[src/rtl/core_sequencer.sv]
// core_sequencer
// Multi-cycle control FSM for the non-pipelined RV32I core. Each instruction
// walks FETCH -> DECODE -> EXEC -> (MEM) -> WB. The block owns the PC and the
// instruction register. It drives the imem/dmem request handshakes and the
// regfile write strobe, and it picks the next PC.
//
// Handshake: a request (imem_req / dmem_req) stays high with stable address
// until the matching ready is sampled high on a rising edge. That edge
// completes the transfer. The request may then drop or start a new transfer.
//
// Ports
//   clk           core clock, rising edge
//   reset         asynchronous, active-low reset
//   imem_req      fetch request (high in FETCH)
//   imem_addr     fetch address, equals pc
//   imem_ready    fetch data valid this cycle
//   imem_rdata    fetched instruction word
//   instr         instruction register
//   pc            current instruction address
//   target_addr   jump/branch target, sampled in WB
//   branch_taken  branch condition, sampled in WB
//   dmem_req      data request (high in MEM)
//   dmem_we       1 = store, 0 = load, valid with dmem_req
//   dmem_ready    data access complete this cycle
//   rf_we         register-file write strobe
//   retired       one-cycle pulse per completed instruction
//   fault         sticky error flag (FAULT state)
//   state         FSM state for debug
module core_sequencer #(
  parameter logic [31:0] RESET_PC    = 32'h0000_0000,
  parameter int          MEM_TIMEOUT = 8
) (
  input  logic        clk,
  input  logic        reset,
  output logic        imem_req,
  output logic [31:0] imem_addr,
  input  logic        imem_ready,
  input  logic [31:0] imem_rdata,
  output logic [31:0] instr,
  output logic [31:0] pc,
  input  logic [31:0] target_addr,
  input  logic        branch_taken,
  output logic        dmem_req,
  output logic        dmem_we,
  input  logic        dmem_ready,
  output logic        rf_we,
  output logic        retired,
  output logic        fault,
  output logic [2:0]  state
);

  typedef enum logic [2:0] {
    ST_FETCH  = 3'd0,
    ST_DECODE = 3'd1,
    ST_EXEC   = 3'd2,
    ST_MEM    = 3'd3,
    ST_WB     = 3'd4,
    ST_FAULT  = 3'd5
  } state_t;

  localparam logic [31:0] NOP       = 32'h0000_0013;
  localparam logic [31:0] TMO_LIMIT = 32'(MEM_TIMEOUT);

  state_t      st;
  logic [31:0] tmo_cnt;

  // Instruction class decode. instr is stable from DECODE through WB,
  // so these signals are decoded from the register rather than stored.
  logic [4:0] opcode;
  logic is_r, is_i, is_s, is_b, is_u, is_j;
  logic is_load, is_jalr, legal;

  assign opcode = instr[6:2];

  always_comb begin
    is_r = 1'b0;
    is_i = 1'b0;
    is_s = 1'b0;
    is_b = 1'b0;
    is_u = 1'b0;
    is_j = 1'b0;
    case (opcode)
      5'b01011, 5'b01100, 5'b01110, 5'b10100:          is_r = 1'b1;
      5'b00000, 5'b00001, 5'b00100, 5'b00110, 5'b11001: is_i = 1'b1;
      5'b01000, 5'b01001:                               is_s = 1'b1;
      5'b11000:                                         is_b = 1'b1;
      5'b00101, 5'b01101:                               is_u = 1'b1;
      5'b11011:                                         is_j = 1'b1;
      default: ;
    endcase
  end

  assign is_load = (opcode == 5'b00000);
  assign is_jalr = (opcode == 5'b11001);
  assign legal   = (instr[1:0] == 2'b11) && (is_r | is_i | is_s | is_b | is_u | is_j);

  logic        redirect;
  logic        wb_misaligned;
  logic [31:0] pc_plus4;
  logic        timeout_hit;

  assign redirect      = is_j | is_jalr | (is_b & branch_taken);
  assign wb_misaligned = redirect && (target_addr[1:0] != 2'b00);
  assign pc_plus4      = pc + 32'd4;
  // This is the last allowed stall cycle. A limit of 0 disables the timeout.
  assign timeout_hit   = (TMO_LIMIT != 32'd0) && ((tmo_cnt + 32'd1) == TMO_LIMIT);

  always_ff @(posedge clk or negedge reset) begin
    if (!reset) begin
      st      <= ST_FETCH;
      pc      <= RESET_PC;
      instr   <= NOP;
      tmo_cnt <= 32'd0;
    end else begin
      case (st)
        ST_FETCH: begin
          if (imem_ready) begin
            instr   <= imem_rdata;
            tmo_cnt <= 32'd0;
            st      <= ST_DECODE;
          end else if (timeout_hit) begin
            tmo_cnt <= 32'd0;
            st      <= ST_FAULT;
          end else begin
            tmo_cnt <= tmo_cnt + 32'd1;
          end
        end
        ST_DECODE: st <= legal ? ST_EXEC : ST_FAULT;
        ST_EXEC:   st <= (is_load || is_s) ? ST_MEM : ST_WB;
        ST_MEM: begin
          if (dmem_ready) begin
            tmo_cnt <= 32'd0;
            if (is_s) begin
              // A store has no writeback, so it retires here.
              pc <= pc_plus4;
              st <= ST_FETCH;
            end else begin
              st <= ST_WB;
            end
          end else if (timeout_hit) begin
            tmo_cnt <= 32'd0;
            st      <= ST_FAULT;
          end else begin
            tmo_cnt <= tmo_cnt + 32'd1;
          end
        end
        ST_WB: begin
          if (wb_misaligned) begin
            st <= ST_FAULT;
          end else begin
            pc <= redirect ? target_addr : pc_plus4;
            st <= ST_FETCH;
          end
        end
        ST_FAULT: st <= ST_FAULT;
        default:  st <= ST_FAULT;
      endcase
    end
  end

  assign imem_req  = (st == ST_FETCH);
  assign imem_addr = pc;
  assign dmem_req  = (st == ST_MEM);
  assign dmem_we   = (st == ST_MEM) && is_s;
  assign rf_we     = (st == ST_WB) && !is_b && !wb_misaligned;
  assign retired   = ((st == ST_WB) && !wb_misaligned) ||
                     ((st == ST_MEM) && is_s && dmem_ready);
  assign fault     = (st == ST_FAULT);
  assign state     = st;

endmodule

[config.mk]
export PLATFORM = asap7
export DESIGN_NAME = core_sequencer
export DESIGN_NICKNAME = d
export VERILOG_FILES = /design/src/rtl/core_sequencer.sv
export SDC_FILE = /design/constraint.sdc
export NUM_CORES = 1
export LEC_CHECK = 0
export ABC_CLOCK_PERIOD_IN_PS = 975
export BUFFER_PORTS_ARGS = -buffer_cell BUFx2_ASAP7_75t_R
export CAP_MARGIN = 20
export CORE_ASPECT_RATIO = 1.75
export CORE_MARGIN = 1
export CORE_UTILIZATION = 40
export CORNER = WC
export DETAILED_ROUTE_END_ITERATION = 8
export HOLD_SLACK_MARGIN = 12.0
export PLACE_DENSITY = 0.63
export SLEW_MARGIN = 25
export SYNTH_ARGS = -nofsm -noshare
export SYNTH_HDL_FRONTEND = slang
export SYNTH_SLANG_ARGS = --single-unit
[constraint.sdc]
# times in ps, capacitances in fF
create_clock -name clk -period 975 [get_ports clk]
set_input_delay 146.25 -clock clk [delete_from_list [all_inputs] [get_ports clk]]
set_output_delay 146.25 -clock clk [all_outputs]
set_load 0.5 [all_outputs]
After elaboration in Yosys (flattened, before gate mapping)

Cells that the tools add are included.
W data, S select, Z words.

Register bits after elaboration: 99
Logic and storage cells: 83
Output and inout port bits: 105
Bits of input ports: 69

Eq/ne operators: 24
Mux-type cells: 23
Bitwise operators: 8
Reduce and logical (&&, ||, !) cells: 22
$add $sub $neg: 2

Operator list:

| operator                | count |
|---|---|
| $mux W32                | 7 |
| $pmux W32 S2            | 2 |
| $add A32 B1 Y32 const B | 1 |
| $add A32 B3 Y32 const B | 1 |
| $eq A32 B4 Y1 const B   | 1 |
| $eq A5 B4 Y1 const B    | 6 |
| $mux W3                 | 7 |
| $eq A5 B5 Y1 const B    | 4 |
| $eq A5 B3 Y1 const B    | 3 |
| $pmux W3 S5             | 1 |
| $logic_and A1 B1 Y1     | 7 |
| $or A1 B1 Y1            | 7 |
| $eq A3 B2 Y1 const B    | 2 |
| $eq A3 B3 Y1 const B    | 2 |
| $mux W1                 | 6 |
| $reduce_bool A2 Y1      | 3 |
| $eq A5 B1 Y1 const B    | 1 |
| $logic_not A5 Y1        | 1 |
| $reduce_or A5 Y1        | 1 |
| $ne A2 B1 Y1 const B    | 2 |
| $reduce_and A4 Y1       | 1 |
| $reduce_or A2 Y1        | 2 |
| $reduce_or A4 Y1        | 1 |
| $eq A3 B1 Y1 const B    | 1 |
| 7 further kinds         | 9 |

Longest topological paths before layout

Gate-level depths: netlist of the first run.

Word-level depth: 11
Mapped depth: 12

Worst setup path after synthesis of the first run

Ideal clock, no wire load.

Path kind: flip-flop to flip-flop
From: reg pc[3], in the netlist imem_addr[3]
To: reg pc[31], in the netlist imem_addr[31]
Setup time: 10.6 ps
Data required time: 964.4 ps
Setup slack: 248.6 ps
Data arrival time: 715.8 ps
Stages on the path, launching flop included: 10
Path through: DFFASRHQNx1 OR5x2 OR5x1 OR4x1 OR5x2 OR3x1 OR4x1 OR3x1 OA211x2 BUFx6f

Longest elaborated chain between the ends: 4
Elaborated cells on any way between the ends: 6
Classes of those cells: 1 x add/sub; 5 x mux

RTL lines:

| item                               | line     | RTL |
|---|---|---|
| start: declaration                 | 40       | `output logic [31:0] pc,` |
| start signal: assignment           | 135      | `pc <= pc_plus4;` |
| start signal: assignment           | 151      | `pc <= redirect ? target_addr : pc_plus4;` |
| $add A32 B3 Y32 (*)                | 104      | `assign pc_plus4 = pc + 32'd4;` |
| $mux W32, on equally long branches | 151, 133 |  |
| $mux W32, on equally long branches | 148, 131 |  |
| $pmux W32 S2 (*)                   | 115      | `case (st)` |

Every way passes the cells marked *; elsewhere a longest branch is shown, timed or not. The select of a mux whose other input is x is not followed.
A chain may end at the register's enable or synchronous reset.

Worst setup path after layout of the first run

From: reg tmo_cnt[0]
To: reg tmo_cnt[14]

Longest elaborated chain between the ends: 5
Elaborated cells on any way between the ends: 6
Classes of those cells: 1 x add/sub; 1 x eq/ne; 4 x mux

RTL lines:

| item                               | line          | RTL |
|---|---|---|
| start: declaration                 | 65            | `logic [31:0] tmo_cnt;` |
| start signal: assignment           | 125           | `tmo_cnt <= tmo_cnt + 32'd1;` |
| start signal: assignment           | 144           | `tmo_cnt <= tmo_cnt + 32'd1;` |
| $add A32 B1 Y32 (*)                | 106, 125, 144 |  |
| $eq A32 B4 Y1                      | 106           | `assign timeout_hit = (TMO_LIMIT != 32'd0) && ((tmo_cnt + 32'd1) == TMO_LIMIT);` |
| $mux W32 (*)                       | 121, 140      |  |
| $mux W32, on equally long branches | 131, 117      |  |
| $pmux W32 S2 (*)                   | 115           |  |

Every way passes the cells marked *; elsewhere a longest branch is shown, timed or not.

==> run metrics, run 1 <==
RSZ-0062 raised after global routing no; Slew @ Worst Pin 209.2 ps; GPL Wtd Cong 0.5537; Warnings, synthesis 1; Max transition margin 34.63%; Placeable Area 228.7 sq um; clock net sink count 99; Rows 74; Crit path required time 1072 ps; Worst path top cell family by delay simple AND/OR/NAND/NOR gates; WL M2 742 um; minimum clock period 815.2 ps; CTS tree done; largest cells by area after synthesis DFFASRHQNx1, AO21x1, OR3x1; Peak VDD IR 0.0005054 V; GRT M4 Usage 3.145%; total global-route track usage 9.089%; share of cells above drive strength 1 33.37%; Post-DP HPWL 1721 um; reg-to-reg endpoint tmo_cnt[14]$_DFFE_PN0P_; slack of the worst reg-to-reg path 160 ps; count leader, synth DFFASRHQNx1; Die X 13.51 um; CP bufs+invs 1; Netlist cell types 39; Die H 22.14 um; final worst setup slack 159.8 ps; number of max-slew violations in the final report 0; Area after DPL 108.7 sq um; Clock Tree Root BUFx4; fin crit share 83.61%; critical path launch point type flip-flop; clock tree buffer depth 2; vias in the first global route 6677; Sw Pwr 0.00003860 W; Yosys top cell by area DFFASRHQNx1; most used routing layer M3; Clock transition at path regs 42 ps; leak pwr 1311 nW; crit-path max cell delay 132 ps; GRT overflow 0; # setup viols final 0; largest net degree at the start of global routing 41; Pre-Repair DR Iteration Count 4; Routed M4 length 189 um; crit-path cells OR3x1 > OR4x1 > OR3x1 > NAND2x1 > AND5x1 > AND3x2 > OAI22x1 > BUFx2 > OA211x2; Filler cells 1251; Avg WL per Cell 2.099 um; worst clock skew 9.568 ps; M3 Usage GRT 20.21%; fin area 110.4 sq um; Synth top area share 40.48%; H-tree depth 3; FFs w/ async S/R, synth 100.0%; Comb pwr share 8.3%; M3 wire len 1192 um; Max Clock Freq 1227 MHz; fin util 48.26%; final wirelength 2242 um; post-CTS setup buffers 0; Power per Cell Area 1090 nW/um^2; register area share after synthesis 40.48%; ys flop type DFFASRHQNx1; M2 usage 17.26%; # DRC 0; Slowest-stage cell, CP OR4x1; Iteration-0 DRC Markers 107; Initial Utilization 40.53%; Placement Setup Slack 167.0 ps; sequential power share 47.0%; vias 7152; Setup crit end kind flip-flop; IO Pins 174; most used cell, CP OR3x1; die footprint 299.1 sq um; total of max-cap violations 0; number of standard cells in the final layout excluding fillers 1068; Antenna Nets Post-Route 0; synth cell count leaders DFFASRHQNx1, INVx1, BUFx2; register bit count reported by yosys 99; Final Hold Viols 0; DR vias/cell 6.697; crit path kind reg2reg; worst-path maximum fanout 29; Hold-fix buffers, CTS 0; Pint 0.00008045 W; status completed; clock power share 44.7%; Net Sw Frac 32.07%; Synth Instances 703; TritonCTS Buffers 9; Mapped Avg Cell Area 0.1319 sq um; n_diodes 0; P&R area growth vs syn 19.06%; I/O Buffers 173; CTS resizes 0; worst skew pair latency 104 ps; number of placed instances with taps included 1052; Setup TNS Final 0 ps; RR Startpoint tmo_cnt[0]$_DFFE_PN0P_; first-pass GRT wire length 3398 um; Worst Reg-to-Reg Cells 9; crit path DAT 912 ps; Final #Nets 984; Worst Hold Class in2async; Synth Cell Area 92.71 sq um
-- worst max path at each step --
stage	depth (start not counted)	startpoint	endpoint	slack, ps
after floorplan	9	imem_addr[3]$_DFFE_PN0P_	imem_addr[31]$_DFFE_PN0P_	249
after CTS	9	tmo_cnt[0]$_DFFE_PN0P_	tmo_cnt[16]$_DFFE_PN0P_	162
after detailed placement	9	tmo_cnt[0]$_DFFE_PN0P_	tmo_cnt[1]$_DFFE_PN0P_	167
final	9	tmo_cnt[0]$_DFFE_PN0P_	tmo_cnt[14]$_DFFE_PN0P_	160
after global routing	9	tmo_cnt[0]$_DFFE_PN0P_	tmo_cnt[21]$_DFFE_PN0P_	135
after global placement	9	tmo_cnt[0]$_DFFE_PN0P_	tmo_cnt[4]$_DFFE_PN0P_	174
-- state kept, by name, summed over array words and instances (netlist names) --
register / cells
imem_addr: 32
instr: 32
state: 3
tmo_cnt: 32
-- kinds of logic after synthesis --
group | count (synthesis) | share of synthesized area (%)
compound gates | 173 | 21.21
xor+xnor | 18 | 3.114
buf+inv | 168 | 10.65
flops | 99 | 40.48
other cells | 1 | 0.04718
simple gates | 244 | 24.50
-- per-layer routing --
| layer | part of all wire [%] | vias to the layer above |
|---|---|---|
| M1 | - | 2705 |
| M2 | 33 | 3947 |
| M3 | 53 | 394 |
| M4 | 8.4 | 106 |
| M5 | 5.3 | 0 |
| M6 | 0 | 0 |
| M7 | 0 | - |
-- power groups by stage --
| stage | logic [W] | registers [W] | clock network, W |
|---|---|---|---|
| after CTS | 0.00000999 | 0.0000566 | 0.0000558 |
| after global routing | 0.0000107 | 0.0000566 | 0.0000584 |
| final | 0.0000100 | 0.0000566 | 0.0000538 |
| after floorplan | 0.00000390 | 0.0000585 | 0 |
| after detailed placement | 0.00000996 | 0.0000586 | 0 |
| after global placement | 0.00000998 | 0.0000586 | 0 |
-- per-stage QoR --
| stage | hold WS (ps) | power (W) |
|---|---|---|
| 5_1_grt | 58.92 | 0.0001256 |
| 4_1_cts | 61.05 | 0.0001223 |
| 3_5_place_dp | 91.99 | 0.00006851 |
| 2_1_floorplan | 84.47 | 0.00006243 |
| 3_3_place_gp | 91.34 | 0.00006853 |
| 6_report | 65.69 | 0.0001204 |
-- worst reg2reg max path, stage by stage, from the launching register on --
cell	delay [ps]
DFFASRHQNx1	120
OR3x1	102
OR4x1	133
OR3x1	96
NAND2x1	32
AND5x1	66
AND3x2	62
OAI22x1	24
BUFx2	72
OA211x2	104
-- final cells by class --
cell class / instances / area [sq um] / area share [%]
clock buffers: 11 / 1.298 / 1.176
tie cells: 99 / 4.330 / 3.923
multi-input cells: 435 / 45.27 / 41.01
inverters: 90 / 3.966 / 3.593
clock inverters: 5 / 0.4228 / 0.3830
well taps: 148 / 4.316 / 3.910
repair buffers: 181 / 13.25 / 12.01
flip-flops and latches: 99 / 37.53 / 34.00
-- placed cells by master, fill, tap and decap left out, types with 2 or more instances in the layout --
cell         instances
AND2x2              19
AND3x1              58
AND4x1               3
AND5x1               5
AO21x1              68
AO221x1              2
AO22x1              10
AOI211x1             3
AOI21x1              4
AOI22x1             16
BUFx2              178
BUFx3                2
BUFx4               10
DFFASRHQNx1         99
INVx1               88
INVx2                2
INVx3                2
INVx4                2
NAND2x1             22
NOR2x1              14
NOR3x1               7
OA211x2             11
OA21x2              18
OA222x2              2
OA31x2               5
OAI21x1             27
OAI22x1              5
OR2x2               26
OR2x4                4
OR3x1               64
OR4x1               10
OR5x1                7
OR5x2                2
TIEHIx1             99
XNOR2x2              9
XOR2x2               9
(Power assumes the default switching activity.)
==> inputs of run 2 (changes only) <==
--- a/config.mk
+++ b/config.mk
@@ -5,7 +5,8 @@
 export SDC_FILE = /design/constraint.sdc
 export NUM_CORES = 1
 export LEC_CHECK = 0
-export ABC_CLOCK_PERIOD_IN_PS = 975
+export ABC_AREA = 1
+export ABC_CLOCK_PERIOD_IN_PS = 810
 export BUFFER_PORTS_ARGS = -buffer_cell BUFx2_ASAP7_75t_R
 export CAP_MARGIN = 20
 export CORE_ASPECT_RATIO = 1.75
@@ -14,7 +15,7 @@
 export CORNER = WC
 export DETAILED_ROUTE_END_ITERATION = 8
 export HOLD_SLACK_MARGIN = 12.0
-export PLACE_DENSITY = 0.63
+export PLACE_DENSITY = 0.62
 export SLEW_MARGIN = 25
 export SYNTH_ARGS = -nofsm -noshare
 export SYNTH_HDL_FRONTEND = slang
==> constraint.sdc (replaced) <==
# times in ps, capacitances in fF
create_clock -name clk -period 810 [get_ports clk]
set_input_delay 121.5 -clock clk [delete_from_list [all_inputs] [get_ports clk]]
set_output_delay 121.5 -clock clk [all_outputs]
set_load 0.5 [all_outputs]
==> run metrics, run 2 <==
clock tree buffer depth 2 (unchanged); Synth top area share 36.83% (was 40.48%); Netlist cell types 35 (was 39); worst clock skew 7.247 ps (was 9.568 ps); Clock Tree Root BUFx4 (unchanged); FFs w/ async S/R, synth 100.0% (unchanged); register area share after synthesis 36.83% (was 40.48%); vias 7587 (was 7152); die footprint 325.1 sq um (was 299.1 sq um); first-pass GRT wire length 3784 um (was 3398 um); Synth Instances 813 (was 703); DR vias/cell 6.323 (was 6.697); worst skew pair latency 101 ps (was 104 ps); GPL Wtd Cong 0.5632 (was 0.5537); # DRC 0 (unchanged); Yosys top cell by area DFFASRHQNx1 (unchanged); Peak VDD IR 0.0004983 V (was 0.0005054 V); # setup viols final 0 (unchanged); n_diodes 0 (unchanged); Final #Nets 1112 (was 984); Pwr Total 0.0001517 W (was 0.0001204 W); synth cell count leaders INVx1, DFFASRHQNx1, NAND2x1 (was DFFASRHQNx1, INVx1, BUFx2); total of max-cap violations 0 (unchanged); Placeable Area 249.2 sq um (was 228.7 sq um); RSZ-0062 raised after global routing no (unchanged); Placement Setup Slack 112.0 ps (was 167.0 ps); final wirelength 2444 um (was 2242 um); fin crit share 93.86%; I/O Buffers 173 (unchanged); H-tree depth 3 (unchanged); Pre-Repair DR Iteration Count 3 (was 4); count leader, synth INVx1 (was DFFASRHQNx1); Die X 14.07 um (was 13.51 um); Worst Hold Class in2async (unchanged); number of max-slew violations in the final report 0 (unchanged); GRT overflow 0 (unchanged); Rows 77 (was 74); Filler cells 1443 (was 1251); worst-path maximum fanout 14 (was 29); Setup TNS Final 0 ps (unchanged); Worst Reg-to-Reg Cells 12 (was 9); ys flop type DFFASRHQNx1 (unchanged); CTS tree done (unchanged); Synth Cell Area 101.9 sq um (was 92.71 sq um); slack of the worst reg-to-reg path 143 ps (was 160 ps); number of standard cells in the final layout excluding fillers 1200 (was 1068); Antenna Nets Post-Route 0 (unchanged); WHS 35.38 ps (was 65.69 ps); RR Startpoint instr[4]$_DFFE_PN1P_ (was tmo_cnt[0]$_DFFE_PN0P_); share of cells above drive strength 1 29.73% (was 33.37%); P&R area growth vs syn 18.80% (was 19.06%); crit path kind reg2out (was reg2reg); crit path DAT 639 ps (was 912 ps); Final Hold Viols 0 (unchanged); final worst setup slack 49.69 ps (was 159.8 ps); Clock transition at path regs 41 ps (was 42 ps); Die H 23.11 um (was 22.14 um); Setup crit end kind output pin (was flip-flop); reg-to-reg endpoint imem_addr[17]$_DFFE_PN0P_ (was tmo_cnt[14]$_DFFE_PN0P_); Max transition margin 33.89% (was 34.63%); leak pwr 1549 nW (was 1311 nW); Post-DP HPWL 1940 um (was 1721 um); Avg WL per Cell 2.037 um (was 2.099 um); total global-route track usage 9.344% (was 9.089%); largest net degree at the start of global routing 44 (was 41); Slew @ Worst Pin 211.5 ps (was 209.2 ps); critical path launch point type flip-flop (unchanged); Power per Cell Area 1253 nW/um^2 (was 1090 nW/um^2); Warnings, synthesis 1 (unchanged); vias in the first global route 7279 (was 6677); CP startpoint instr[4]$_DFFE_PN1P_ (was tmo_cnt[0]$_DFFE_PN0P_); clock net sink count 99 (unchanged); IO Pins 174 (unchanged); largest cells by area after synthesis DFFASRHQNx1, NAND2x1, NOR2x1 (was DFFASRHQNx1, AO21x1, OR3x1); status completed (unchanged); TritonCTS Buffers 9 (unchanged); number of placed instances with taps included 1186 (was 1052); Hold-fix buffers, CTS 0 (unchanged); minimum clock period 760.3 ps; Max Clock Freq 1315 MHz; Crit path required time 689 ps (was 1072 ps); most frequent cells in the layout BUFx2, INVx1, DFFASRHQNx1, TIEHIx1, NAND2x1 (was BUFx2, DFFASRHQNx1, TIEHIx1); Iteration-0 DRC Markers 97 (was 107); commonest non-fill, non-tap cell in the layout BUFx2 (unchanged); Initial Utilization 40.89% (was 40.53%); register bit count reported by yosys 99 (unchanged); Mapped Avg Cell Area 0.1253 sq um (was 0.1319 sq um)
run 2: worst max path at each step:
stage          slack [ps]                  endpoint  depth (start not counted)
2_1_floorplan         248   tmo_cnt[10]$_DFFE_PN0P_                         12
3_3_place_gp          116  imem_addr[3]$_DFFE_PN0P_                         13
3_5_place_dp          112  imem_addr[3]$_DFFE_PN0P_                         12
4_1_cts               0.8                   retired                          9
5_1_grt                 1                   retired                         10
6_report               50                   retired                         10
run 2: logic make-up after synthesis:
kind of cell    after synthesis  synth area share [%]
flops                        99                 36.83
buf+inv                     169                 9.343
simple gates                325                 29.47
xor+xnor                     22                 3.477
compound gates              197                 20.83
other cells                   1               0.04292
run 2: worst max-delay path, stage by stage, from the launching register on:
cell and delay [ps]:
DFFASRHQNx1 109, INVx2 29, NOR2x1 31, NAND2x1 31
NOR2x1 32, NAND2x1 77, INVx1 71, OAI21x1 31
NAND2x2 38, INVx2 46, BUFx2 41
run 2: final cells by class:
cell class | count | area, sq um | share of cell area (%)
clock inverter | 1 | 0.1021 | 0.08431
clock buffer | 13 | 1.516 | 1.253
tap | 154 | 4.491 | 3.709
timing repair buffer | 184 | 13.49 | 11.14
sequential | 99 | 37.53 | 31.00
inverter | 106 | 4.739 | 3.914
tie | 99 | 4.330 | 3.577
multi-input combinational | 544 | 54.86 | 45.32
run 2: power breakdown:
group	leakage, nW	internal [W]	switching (W)
clock network	27.5	0.0000270	0.0000365
logic	1290	0.00000371	0.00000763
registers	231	0.0000753	0
run 2: stage by stage:
stage	area [sq um]	utilization (%)
6_report	121.1	48.57
5_1_grt	121.1	48.57
4_1_cts	121.0	48.55
3_5_place_dp	119.4	47.90
3_3_place_gp	119.4	47.90
2_1_floorplan	106.2	-
run 2: repair_timing:
action | CTS | global route
setup buffers | 0 | 0
setup endpoints to repair | 0 | 1
gates resized for setup | 0 | 1
run 2: metal layers:
layer	up-vias	routed length, um	GRT usage (%)
M7	-	0	0
M6	0	0	0
M5	0	99	3.366
M4	92	239	2.736
M3	411	1323	20.84
M2	4133	782	18.34
M1	2951	-	-
==> inputs of run 3 (changes only) <==
--- a/config.mk
+++ b/config.mk
@@ -5,17 +5,15 @@
 export SDC_FILE = /design/constraint.sdc
 export NUM_CORES = 1
 export LEC_CHECK = 0
-export ABC_AREA = 1
 export ABC_CLOCK_PERIOD_IN_PS = 810
 export BUFFER_PORTS_ARGS = -buffer_cell BUFx2_ASAP7_75t_R
 export CAP_MARGIN = 20
-export CORE_ASPECT_RATIO = 1.75
 export CORE_MARGIN = 1
 export CORE_UTILIZATION = 40
 export CORNER = WC
 export DETAILED_ROUTE_END_ITERATION = 8
 export HOLD_SLACK_MARGIN = 12.0
-export PLACE_DENSITY = 0.62
+export PLACE_DENSITY = 0.63
 export SLEW_MARGIN = 25
 export SYNTH_ARGS = -nofsm -noshare
 export SYNTH_HDL_FRONTEND = slang
==> run metrics, run 3 (synthesized netlist as in run 1, its figures left out) <==
status completed (unchanged); RR Startpoint tmo_cnt[3]$_DFFE_PN0P_ (was instr[4]$_DFFE_PN1P_); # setup viols final 0 (unchanged); IO Pins 174 (unchanged); crit path DAT 839 ps (was 639 ps); commonest non-fill, non-tap cell in the layout BUFx2 (unchanged); Filler cells 1284 (was 1443); vias in the first global route 6502 (was 7279); fin area 110.9 sq um (was 121.1 sq um); Peak VDD IR 0.0006326 V (was 0.0004983 V); Initial Utilization 40.41% (was 40.89%); post-CTS setup buffers 0 (unchanged); DR vias/cell 6.899 (was 6.323); reg-to-reg endpoint tmo_cnt[21]$_DFFE_PN0P_ (was imem_addr[17]$_DFFE_PN0P_); Clock transition at path regs 49 ps (was 41 ps); fin util 48.34% (was 48.57%); CTS resizes 0 (unchanged); TritonCTS Buffers 9 (unchanged); Clock Tree Root BUFx4 (unchanged); critical path launch point type flip-flop (unchanged); minimum clock period 741.8 ps (was 760.3 ps); fin crit share 91.58% (was 93.86%); Slew @ Worst Pin 189.9 ps (was 211.5 ps); share of cells above drive strength 1 34.19% (was 29.73%); CTS tree done (unchanged); Avg WL per Cell 1.970 um (was 2.037 um); Final Hold Viols 0 (unchanged); P&R area growth vs syn 19.61% (was 18.80%); Max Clock Freq 1348 MHz (was 1315 MHz); Die X 17.22 um (was 14.07 um); Iteration-0 DRC Markers 158 (was 97); GPL Wtd Cong 0.5658 (was 0.5632); leak pwr 1343 nW (was 1549 nW); vias 7209 (was 7587); Placeable Area 229.4 sq um (was 249.2 sq um); Post-DP HPWL 1560 um (was 1940 um); crit path kind reg2reg (was reg2out); total global-route track usage 8.399% (was 9.344%); Max transition margin 40.65% (was 33.89%); Crit path required time 907 ps (was 689 ps); final wirelength 2059 um (was 2444 um); GRT overflow 0 (unchanged); clock tree buffer depth 2 (unchanged); Setup crit end kind flip-flop (was output pin); Final #Nets 997 (was 1112); worst-path maximum fanout 15 (was 14); Area after DPL 108.7 sq um (was 119.4 sq um); Hold-fix buffers, CTS 0 (unchanged); most frequent cells in the layout BUFx2, DFFASRHQNx1, TIEHIx1 (was BUFx2, INVx1, DFFASRHQNx1, TIEHIx1, NAND2x1); Power per Cell Area 1314 nW/um^2 (was 1253 nW/um^2); largest net degree at the start of global routing 54 (was 44); Setup TNS Final 0 ps (unchanged); Pre-Repair DR Iteration Count 3 (unchanged); Worst Hold Class in2async (unchanged); slack of the worst reg-to-reg path 68 ps (was 143 ps); n_diodes 0 (unchanged); clock net sink count 99 (unchanged); number of max-slew violations in the final report 0 (unchanged); total of max-cap violations 0 (unchanged); worst skew pair latency 102 ps (was 101 ps); Antenna Nets Post-Route 0 (unchanged); I/O Buffers 173 (unchanged); first-pass GRT wire length 3281 um (was 3784 um); Placement Setup Slack 70.61 ps (was 112.0 ps); Worst Reg-to-Reg Cells 9 (was 12); Die H 17.22 um (was 23.11 um); H-tree depth 3 (unchanged); RSZ-0062 raised after global routing no (unchanged); # DRC 0 (unchanged); final worst setup slack 68.22 ps (was 49.69 ps); worst clock skew 9.043 ps (was 7.247 ps); die footprint 296.7 sq um (was 325.1 sq um); Rows 56 (was 77)
-- run 3: how the worst max path moves through the flow --
stage	slack, ps	start	depth (start not counted)	endpoint
final	68	tmo_cnt[3]$_DFFE_PN0P_	9	tmo_cnt[21]$_DFFE_PN0P_
after global routing	40	tmo_cnt[3]$_DFFE_PN0P_	9	tmo_cnt[18]$_DFFE_PN0P_
after CTS	67	tmo_cnt[3]$_DFFE_PN0P_	9	tmo_cnt[21]$_DFFE_PN0P_
after detailed placement	71	tmo_cnt[3]$_DFFE_PN0P_	9	tmo_cnt[21]$_DFFE_PN0P_
after global placement	83	tmo_cnt[3]$_DFFE_PN0P_	9	tmo_cnt[14]$_DFFE_PN0P_
after floorplan	84	imem_addr[3]$_DFFE_PN0P_	9	imem_addr[31]$_DFFE_PN0P_
-- run 3: final cells by class --
type / count / area [sq um] / share of cell area, %
Timing Repair Buffer: 194 / 14.39 / 12.98
Clock inverter: 7 / 1.239 / 1.118
Inverter: 90 / 3.951 / 3.563
Tie cell: 99 / 4.330 / 3.905
Clock buffer: 9 / 0.9185 / 0.8283
Multi-Input combinational cell: 435 / 45.27 / 40.82
Tap cell: 112 / 3.266 / 2.945
Sequential cell: 99 / 37.53 / 33.84
-- run 3: where the power goes --
group,switching [W],total (W),internal (W)
clock,0.0000447,0.0000661,0.0000214
combinational,0.00000682,0.0000116,0.00000369
sequential,0.000000164,0.0000680,0.0000676
total,0.0000517,0.000146,0.0000927
-- run 3: layer usage --
metal  part of all wire [%]  routed length (um)  up-vias  global-route usage [%]
M1                        -                   -     2731                       -
M2                       40                 830     3946                   20.30
M3                       46                 946      426                   15.66
M4                      8.7                 179      106                   2.471
M5                      4.9                 101        0                   3.003
M6                        0                   0        0                       0
M7                        0                   0        -                       0
-- run 3: stage by stage --
stage | hold WS (ps) | cells | power (W)
final | 40.64 | 1045 | 0.0001457
after global routing | 39.03 | 1045 | 0.0001511
after CTS | 43.09 | 1045 | 0.0001471
after detailed placement | 93.38 | 1029 | 0.00008206
after global placement | 92.76 | 1027 | 0.00008203
after floorplan | 78.66 | 801 | 0.00007492
-- run 3: critical path: stages, from the launching register on --
cell and delay (ps):
DFFASRHQNx1 125, OR3x1 85, OR4x1 114, OR3x1 89, NAND2x1 32, AND5x1 67
AND3x2 62, OAI22x1 28, BUFx2 58, OA211x2 73
